--- src/rtl/cdb_arbiter_if.sv ---
// Bundles the per-FU result handshakes and the broadcast bus of cdb_arbiter.
// The master side drives FU results; the slave side is the arbiter.
interface cdb_arbiter_if #(
  parameter int unsigned NUM_FU   = 4,
  parameter int unsigned ROB_ID_W = 5
);
  logic [NUM_FU-1:0]               fu_valid;
  logic [NUM_FU-1:0]               fu_ready;
  logic [NUM_FU-1:0][ROB_ID_W-1:0] fu_rob_id;
  logic [NUM_FU-1:0][4:0]          fu_rd_addr;
  logic [NUM_FU-1:0][31:0]         fu_data;

  logic                cdb_valid;
  logic [ROB_ID_W-1:0] cdb_rob_id;
  logic [4:0]          cdb_rd_addr;
  logic [31:0]         cdb_data;

  modport master (
    output fu_valid, fu_rob_id, fu_rd_addr, fu_data,
    input  fu_ready, cdb_valid, cdb_rob_id, cdb_rd_addr, cdb_data
  );

  modport slave (
    input  fu_valid, fu_rob_id, fu_rd_addr, fu_data,
    output fu_ready, cdb_valid, cdb_rob_id, cdb_rd_addr, cdb_data
  );
endinterface

--- src/rtl/cdb_arbiter.sv ---
// Common data bus arbiter: one small FIFO per functional unit, round-robin grant,
// one registered broadcast per cycle.
module cdb_arbiter #(
  parameter int unsigned NUM_FU   = 4,
  parameter int unsigned ROB_ID_W = 5,
  parameter int unsigned Q_DEPTH  = 2
) (
  input logic          clk,
  input logic          rst,
  input logic          flush,
  cdb_arbiter_if.slave bus
);

  localparam int unsigned PtrW = (Q_DEPTH > 1) ? $clog2(Q_DEPTH) : 1;
  localparam int unsigned CntW = $clog2(Q_DEPTH + 1);
  localparam int unsigned RrW  = (NUM_FU > 1) ? $clog2(NUM_FU) : 1;

  typedef struct packed {
    logic [ROB_ID_W-1:0] rob_id;
    logic [4:0]          rd_addr;
    logic [31:0]         data;
  } entry_t;

  entry_t          mem_q    [NUM_FU][Q_DEPTH];
  logic [PtrW-1:0] rd_ptr_q [NUM_FU];
  logic [PtrW-1:0] rd_ptr_d [NUM_FU];
  logic [PtrW-1:0] wr_ptr_q [NUM_FU];
  logic [PtrW-1:0] wr_ptr_d [NUM_FU];
  logic [CntW-1:0] count_q  [NUM_FU];
  logic [CntW-1:0] count_d  [NUM_FU];

  logic [NUM_FU-1:0] ready;
  logic [NUM_FU-1:0] nonempty;
  logic [NUM_FU-1:0] push;
  logic [NUM_FU-1:0] pop;

  logic [RrW-1:0] rr_ptr_q;
  logic [RrW-1:0] rr_ptr_d;
  logic [RrW-1:0] gnt_idx;
  logic           gnt_valid;

  logic   cdb_valid_q;
  logic   cdb_valid_d;
  entry_t cdb_q;
  entry_t cdb_d;

  // Ready and grant eligibility come from registered occupancy only, so a full
  // queue stays not-ready even in the cycle it is being dequeued.
  always_comb begin
    ready    = '0;
    nonempty = '0;
    for (int unsigned i = 0; i < NUM_FU; i++) begin
      ready[i]    = count_q[i] != CntW'(Q_DEPTH);
      nonempty[i] = count_q[i] != '0;
    end
  end

  assign bus.fu_ready = ready;

  // Round-robin search starting at rr_ptr_q; first non-empty queue wins.
  always_comb begin
    int unsigned cand;
    cand      = 0;
    gnt_valid = 1'b0;
    gnt_idx   = '0;
    for (int unsigned k = 0; k < NUM_FU; k++) begin
      cand = (32'(rr_ptr_q) + k) % NUM_FU;
      if (!gnt_valid && nonempty[cand[RrW-1:0]]) begin
        gnt_valid = 1'b1;
        gnt_idx   = cand[RrW-1:0];
      end
    end
  end

  always_comb begin
    rr_ptr_d    = rr_ptr_q;
    cdb_valid_d = 1'b0;
    cdb_d       = cdb_q;
    push        = '0;
    pop         = '0;
    for (int unsigned i = 0; i < NUM_FU; i++) begin
      push[i]     = bus.fu_valid[i] && ready[i] && !flush;
      pop[i]      = gnt_valid && !flush && (gnt_idx == RrW'(i));
      wr_ptr_d[i] = wr_ptr_q[i] + PtrW'(push[i]);
      rd_ptr_d[i] = rd_ptr_q[i] + PtrW'(pop[i]);
      count_d[i]  = count_q[i] + CntW'(push[i]) - CntW'(pop[i]);
      if (flush) begin
        wr_ptr_d[i] = '0;
        rd_ptr_d[i] = '0;
        count_d[i]  = '0;
      end
    end
    if (flush) begin
      rr_ptr_d = '0;
    end else if (gnt_valid) begin
      rr_ptr_d    = RrW'((32'(gnt_idx) + 1) % NUM_FU);
      cdb_valid_d = 1'b1;
      cdb_d       = mem_q[gnt_idx][rd_ptr_q[gnt_idx]];
    end
  end

  always_ff @(posedge clk) begin
    if (rst) begin
      for (int unsigned i = 0; i < NUM_FU; i++) begin
        rd_ptr_q[i] <= '0;
        wr_ptr_q[i] <= '0;
        count_q[i]  <= '0;
      end
      rr_ptr_q    <= '0;
      cdb_valid_q <= 1'b0;
      cdb_q       <= '0;
    end else begin
      for (int unsigned i = 0; i < NUM_FU; i++) begin
        rd_ptr_q[i] <= rd_ptr_d[i];
        wr_ptr_q[i] <= wr_ptr_d[i];
        count_q[i]  <= count_d[i];
      end
      rr_ptr_q    <= rr_ptr_d;
      cdb_valid_q <= cdb_valid_d;
      cdb_q       <= cdb_d;
    end
  end

  // Payload storage needs no reset; occupancy alone decides what is valid.
  always_ff @(posedge clk) begin
    for (int unsigned i = 0; i < NUM_FU; i++) begin
      if (push[i] && !rst) begin
        mem_q[i][wr_ptr_q[i]] <= '{rob_id:  bus.fu_rob_id[i],
                                   rd_addr: bus.fu_rd_addr[i],
                                   data:    bus.fu_data[i]};
      end
    end
  end

  assign bus.cdb_valid   = cdb_valid_q;
  assign bus.cdb_rob_id  = cdb_q.rob_id;
  assign bus.cdb_rd_addr = cdb_q.rd_addr;
  assign bus.cdb_data    = cdb_q.data;

endmodule
--- src/flat_wrapper.sv ---
// flat-port wrapper written by rule: the top's interface ports become plain ports
module cdb_arbiter_flat 
#(
  parameter int unsigned NUM_FU   = 4,
  parameter int unsigned ROB_ID_W = 5,
  parameter int unsigned Q_DEPTH  = 2
)
  (clk, rst, flush, bus_fu_valid, bus_fu_rob_id, bus_fu_rd_addr, bus_fu_data, bus_fu_ready, bus_cdb_valid, bus_cdb_rob_id, bus_cdb_rd_addr, bus_cdb_data);
  cdb_arbiter_if #(.NUM_FU(NUM_FU), .ROB_ID_W(ROB_ID_W)) bus_i ();
  input logic clk;
  input logic rst;
  input logic flush;
  input wire logic [$bits(bus_i.fu_valid)-1:0] bus_fu_valid;
  input wire logic [$bits(bus_i.fu_rob_id)-1:0] bus_fu_rob_id;
  input wire logic [$bits(bus_i.fu_rd_addr)-1:0] bus_fu_rd_addr;
  input wire logic [$bits(bus_i.fu_data)-1:0] bus_fu_data;
  output wire logic [$bits(bus_i.fu_ready)-1:0] bus_fu_ready;
  output wire logic [$bits(bus_i.cdb_valid)-1:0] bus_cdb_valid;
  output wire logic [$bits(bus_i.cdb_rob_id)-1:0] bus_cdb_rob_id;
  output wire logic [$bits(bus_i.cdb_rd_addr)-1:0] bus_cdb_rd_addr;
  output wire logic [$bits(bus_i.cdb_data)-1:0] bus_cdb_data;
  assign bus_i.fu_valid = bus_fu_valid;
  assign bus_i.fu_rob_id = bus_fu_rob_id;
  assign bus_i.fu_rd_addr = bus_fu_rd_addr;
  assign bus_i.fu_data = bus_fu_data;
  assign bus_fu_ready = bus_i.fu_ready;
  assign bus_cdb_valid = bus_i.cdb_valid;
  assign bus_cdb_rob_id = bus_i.cdb_rob_id;
  assign bus_cdb_rd_addr = bus_i.cdb_rd_addr;
  assign bus_cdb_data = bus_i.cdb_data;
  cdb_arbiter #(.NUM_FU(NUM_FU), .ROB_ID_W(ROB_ID_W), .Q_DEPTH(Q_DEPTH)) u_core (.clk(clk), .rst(rst), .flush(flush), .bus(bus_i));
endmodule
--- config.mk ---
export PLATFORM = asap7
export DESIGN_NAME = cdb_arbiter_flat
export DESIGN_NICKNAME = d
export VERILOG_FILES = /design/src/rtl/cdb_arbiter_if.sv /design/src/rtl/cdb_arbiter.sv /design/src/flat_wrapper.sv
export SDC_FILE = /design/constraint.sdc
export NUM_CORES = 1
export LEC_CHECK = 0
export BUFFER_PORTS_ARGS = -buffer_cell BUFx2_ASAP7_75t_R
export CAP_MARGIN = 20
export CORE_ASPECT_RATIO = 1.25
export CORE_MARGIN = 1
export CORE_UTILIZATION = 64
export CORNER = WC
export DETAILED_ROUTE_END_ITERATION = 7
export PLACE_DENSITY = 0.9
export SLEW_MARGIN = 15
export SYNTH_ARGS = -nofsm -noshare
export SYNTH_HDL_FRONTEND = slang
export SYNTH_SLANG_ARGS = --single-unit
--- constraint.sdc ---
# times in ps, capacitances in fF
create_clock -name clk -period 1180 [get_ports clk]
set_input_delay 295 -clock clk [delete_from_list [all_inputs] [get_ports clk]]
set_output_delay 295 -clock clk [all_outputs]
set_load 10 [all_outputs]
==> flow_summary.ini, run 1 <==
[logic_synthesis]
synth_most_common_cell = DFFHQNx1
syn_area_um2 = 259.6
yosysWarnings = 1
synth_seq_cells = 397
synth_comb_area_leader = compound AO/OA/AOI/OAI gates
yosys.area.top_type = DFFHQNx1
ys.flop_type = DFFHQNx1
postSynthAreaPerCell_um2 = 0.1248
synthArstFlopShare = 0
synth_top_area_frac = 0.4459
synth_nets = 2255
synthCells = 2080
netlist_top_cells_area = DFFHQNx1 45%, AO21x1 12%, NOR2x1 11%, OA211x2 8.0%, NAND2x1 6.1%
synth-xor-area-share = 0.01174
synth-simple-area-share = 0.2198
ys_top_cells_by_count = 397 x DFFHQNx1, 344 x AO21x1, 339 x NOR2x1
synthAdderAreaFrac = 0
yosysSeqAreaShare = 0.4459
synth_compound_area_frac = 0.2220
ys_types = 25

[floorplanning]
start_util = 0.6443
core_area_um2 = 403.0
rows = 83
die_height_um = 24.52
die-area_um2 = 490.7
die_w_um = 20.02
ios = 222

[critical_path]
worstPathArrival_ps = 898
cp-start-kind = register
crit_chain = NAND2x1, AO21x1, AO221x2, BUFx5, AO211x2, AND4x1, BUFx2, OR3x1, AO32x1
slowest_stage = BUFx5
path_class = register to register
end_kind = register
crit_fanout = 80
cp.required_ps = 1279
reg2reg_slack_ps = 381
timing.rr.start = u_core.count_q[2][1]$_SDFF_PP0_
startpoint = u_core.count_q[2][1]$_SDFF_PP0_
max_stage_delay_ps = 128

[placement]
dp_hpwl_mm = 3.506
portBuffers = 221
place.gp.congestion = 0.5637
place_area_um2 = 267.4

[detailed_routing]
routedWlPerCell_um = 2.252
drtIter0Drc = 383
vias = 17460
dr_wl_m4_um = 665
firstDrtPassIters = 4
drc = 0
ant_nets = 0
vias_per_cell = 7.495
routed_wl_mm = 5.247
m3_wirelength_mm = 2.634
wl_m2_mm = 1.743

[sta]
worst_slew_pin_slew_ps = 315.5
fin_crit_ps = 798.7
drv_slew = 0
hold_viol_final = 0
skew_ps = 13.21
tns_ps = 0
rsz0062_at_grt = no
max_freq_ghz = 1.252
setup_viol = 0
relSlewSlack = 0.01391
period_share = 0.6769

[global_route]
m4_usage = 0.02783
grt.overflow.total = 0
grt_pass1_vias = 16540
top_usage_layer = M2
grt.m2_usage = 0.2776
track_usage = 0.1267
grt_pass1_wl_mm = 8.193
m3_usage = 0.2735
grt_max_degree = 89

[clock_tree]
postCtsSetupBuffers = 0
cts_tree = built
h-tree-depth = 1
postCtsHoldBufs = 0
cts_buffers = 21
cts.sinks = 397
cts_buffer_depth = 3
postCtsResizedCells = 0
path_clk_slew_ps = 26
insertion_delay_ps = 130
cts-root-buf = BUFx8

[hold_path]
hold_path.class = register to register
hp-start = u_core.bus.cdb_data[9]$_SDFFE_PP0P_

[layout]
ff_latch_area_um2 = 115.8
drive_above_1_share = 0.2371
fin_nets = 2326
design_area_um2 = 275.9
multi_input_area_um2 = 117.8
fillCellCount = 1957
area_delta_synth_final_pct = 6.272
antenna_cells = 0

[outcome]
status = completed

[job]
cap_violations = 0

[power_and_ir_drop]
powerDensity_mw_per_mm2 = 3693
p_leak_nw = 3011
ir_drop_v = 0.001704
[cell usage in the layout (no fill, tap or decap)]
master / count
AO32x1: 42
AND4x1: 5
NAND3x1: 1
AOI221x1: 1
OR4x2: 1
DFFHQNx1: 397
NOR2x1: 339
OAI21x1: 1
INVx1: 235
AND2x2: 21
BUFx4f: 5
AO221x2: 1
AO21x1: 344
AOI21x1: 3
BUFx16f: 20
XNOR2x2: 19
OR3x1: 88
OR4x1: 3
INVx3: 5
OA211x2: 178
BUFx6f: 5
AO211x2: 2
NAND2x1: 181
BUFx10: 2
BUFx8: 3
AND3x1: 11
BUFx3: 2
BUFx5: 7
INVx5: 1
BUFx2: 235
OA21x2: 6
[cell families (layout without fill, tap and decap cells)]
logic type	count (synthesis)	count (layout)
AND/OR/NAND/NOR	650	650
AO/OA/AOI/OAI	578	578
buffers and inverters	436	520
flip-flops	397	397
XOR/XNOR	19	19
[power by group]
group / internal, mW / switching (mW)
Combinational: 0.168 / 0.145
Clock: 0.103 / 0.103
Sequential: 0.441 / 0.0556
Total: 0.712 / 0.304
[area by class of cell]
class | count | area share
multi-input cells | 1247 | 0.4269
flip-flops and latches | 397 | 0.4196
repair buffers | 249 | 0.07012
inverters | 235 | 0.03725
clock buffers | 30 | 0.02695
well taps | 166 | 0.01754
clock inverters | 6 | 0.001691
[final timing paths]
kind	endpoint	cells past startpoint
worst max-delay path	u_core.bus.cdb_data[26]$_SDFFE_PP0P_	9
worst min-delay path	u_core.bus.cdb_data[9]$_SDFFE_PP0P_	2
worst max register to register	u_core.bus.cdb_data[26]$_SDFFE_PP0P_	9
worst min register to register	u_core.bus.cdb_data[9]$_SDFFE_PP0P_	2
[flip-flops by register name, summed over array words and instances (netlist names)]
name                    cells
u_core.mem_q              336
u_core.rd_ptr_q             4
u_core.bus.cdb_rob_id       5
u_core.count_q              8
u_core.wr_ptr_q             4
u_core.bus.cdb_rd_addr      5
u_core.rr_ptr_q             2
u_core.bus.cdb_data        32
u_core.bus.cdb_valid        1
[worst max-delay path, delay by kind of cell (launching register included)]
family	cells	cell delay, ps
AND/OR/NAND/NOR	3	152
flip-flops	1	107
AO/OA/AOI/OAI	4	269
buffers and inverters	2	220
[per-stage QoR]
stage	setup WS (ps)	std cells	utilization	power, mW	hold WS, ps
5_1_grt	344.1	2330	0.6847	1.047	98.81
2_1_floorplan	559.1	2080	-	0.7848	103.8
4_1_cts	374.1	2328	0.6831	1.016	95.03
3_3_place_gp	399.4	2292	0.6635	0.8104	94.02
3_5_place_dp	380.0	2292	0.6635	0.8174	95.02
6_report	381.3	2330	0.6847	1.019	95.31
[per-layer routing]
metal	up-vias	share of wire
M1	6921	-
M2	9246	0.33
M3	1122	0.50
M4	167	0.13
M5	8	0.039
M6	0	0
M7	-	0
Note: power is estimated with default switching activity, not from simulation.
==> inputs of run 2 (changes only) <==
--- a/config.mk
+++ b/config.mk
@@ -9,10 +9,10 @@
 export CAP_MARGIN = 20
 export CORE_ASPECT_RATIO = 1.25
 export CORE_MARGIN = 1
-export CORE_UTILIZATION = 64
+export CORE_UTILIZATION = 59
 export CORNER = WC
 export DETAILED_ROUTE_END_ITERATION = 7
-export PLACE_DENSITY = 0.9
+export PLACE_DENSITY = 0.85
 export SLEW_MARGIN = 15
 export SYNTH_ARGS = -nofsm -noshare
 export SYNTH_HDL_FRONTEND = slang
==> constraint.sdc (replaced) <==
# times in ps, capacitances in fF
create_clock -name clk -period 745 [get_ports clk]
set_input_delay 186.25 -clock clk [delete_from_list [all_inputs] [get_ports clk]]
set_output_delay 186.25 -clock clk [all_outputs]
set_load 10 [all_outputs]
==> run 2 against run 1 <==
Utilization down 4.1 points. Routed wire length up 1.5%. Via count increased by 0.44%. Largest power group unchanged. Combinational power up 59%.
==> flow_summary.ini, run 2 (same netlist as run 1, synthesis figures left out) <==
[outcome]
status = completed

[detailed_routing]
drc = 0
drtIter0Drc = 459
ant_nets = 0
routedWlPerCell_um = 2.262
vias_per_cell = 7.451
routed_wl_mm = 5.325
vias = 17540
firstDrtPassIters = 4

[global_route]
grt.overflow.total = 0
grt_max_degree = 99
track_usage = 0.1191
grt_pass1_vias = 16560
grt_pass1_wl_mm = 8.221

[clock_tree]
postCtsResizedCells = 0
path_clk_slew_ps = 26
h-tree-depth = 1
cts.sinks = 397
cts_buffer_depth = 3
postCtsSetupBuffers = 0
cts_tree = built
cts_buffers = 22
postCtsHoldBufs = 0
cts-root-buf = BUFx8
insertion_delay_ps = 134

[critical_path]
crit_chain = NAND2x1, OA211x2, AOI221x1, BUFx6f, BUFx6f, NAND2x1, OA211x2, OR3x1, AO32x1
setup.worst_path.end = u_core.bus.cdb_data[19]$_SDFFE_PP0P_
cp.required_ps = 863
worstPathArrival_ps = 797
crit_fanout = 56
reg2reg_to = u_core.bus.cdb_data[19]$_SDFFE_PP0P_
end_kind = register
timing.rr.start = u_core.count_q[2][1]$_SDFF_PP0_
max_stage_delay_ps = 108
cp-start-kind = register
reg2reg_slack_ps = 66
slowest_stage = DFFHQNx1
startpoint = u_core.count_q[2][1]$_SDFF_PP0_
path_class = register to register
r2r_cells = 9

[layout]
fin_cells = 2354
final_util = 0.6435
fin_nets = 2344
multi_input_area_um2 = 117.8
final_common_cell = DFFHQNx1
antenna_cells = 0
fillCellCount = 2162
design_area_um2 = 279.2
ff_latch_area_um2 = 115.8
final_cell_mix = 397 x DFFHQNx1, 344 x AO21x1, 339 x NOR2x1
drive_above_1_share = 0.2434
area_delta_synth_final_pct = 7.525
largest_reg_flops = 336

[floorplanning]
ios = 222
die_w_um = 20.76
die_height_um = 25.45
start_util = 0.5985
rows = 86
core_area_um2 = 433.8
die-area_um2 = 528.5

[sta]
setup_viol = 0
worst_slew_pin_slew_ps = 236.5
period_share = 0.9111
layout_setup_ws_ps = 66.27
whs_ps = 84.58
fin_crit_ps = 678.7
drv_slew = 0
tns_ps = 0
rsz0062_at_grt = no
skew_ps = 14.28
max_freq_ghz = 1.473
relSlewSlack = 0.2609
hold_viol_final = 0

[placement]
dp_cells = 2315
place_area_um2 = 269.5
portBuffers = 221
place.gp.congestion = 0.5642
dp_hpwl_mm = 3.715
dp_slack_ps = 90.98

[power_and_ir_drop]
fin_total_pwr_mw = 1.635
ir_drop_v = 0.002160
powerDensity_mw_per_mm2 = 5858
p_leak_nw = 3094

[job]
cap_violations = 0

[hold_path]
hold_path.class = input pin to register
-- run 2: layout make-up --
cell class / count / area share
Clock buffer: 31 / 0.02904
Tap cell: 172 / 0.01797
Multi-Input combinational cell: 1247 / 0.4219
Clock inverter: 6 / 0.002559
Timing Repair Buffer: 266 / 0.07703
Inverter: 235 / 0.03682
Sequential cell: 397 / 0.4147
-- run 2: report_power, final --
group / internal [mW] / total, mW / switching (mW)
logic: 0.266 / 0.499 / 0.231
clock network: 0.181 / 0.349 / 0.168
registers: 0.699 / 0.788 / 0.0879
total: 1.15 / 1.64 / 0.486
-- run 2: worst min-delay path by stage --
stage,startpoint,to,slack (ps),depth (start not counted)
finish,bus_fu_data[122],u_core.mem_q[3][26]$_DFFE_PP_,85,2
global placement,u_core.bus.cdb_data[10]$_SDFFE_PP0P_,u_core.bus.cdb_data[10]$_SDFFE_PP0P_,94,2
CTS,bus_fu_data[122],u_core.mem_q[3][68]$_DFFE_PP_,80,2
detailed placement,u_core.bus.cdb_data[12]$_SDFFE_PP0P_,u_core.bus.cdb_data[12]$_SDFFE_PP0P_,95,2
global route,bus_fu_data[126],u_core.mem_q[3][72]$_DFFE_PP_,78,2
floorplan,u_core.mem_q[1][0]$_DFFE_PP_,u_core.mem_q[1][0]$_DFFE_PP_,104,2
-- run 2: critical path, delay by kind of cell (launching register included) --
kind	cells	cell delay [ps]
flops	1	108
compound gates	4	238
buf+inv	2	159
simple gates	3	117
-- run 2: layer usage --
| metal | vias up | GRT usage | wire length [µm] |
|---|---|---|---|
| M2 | 9360 | 0.2589 | 1831 |
| M4 | 147 | 0.02554 | 594 |
| M6 | 0 | 0 | 0 |
| M1 | 6957 | - | - |
| M5 | 0 | 0.02772 | 178 |
| M3 | 1076 | 0.2629 | 2721 |
| M7 | - | 0 | 0 |
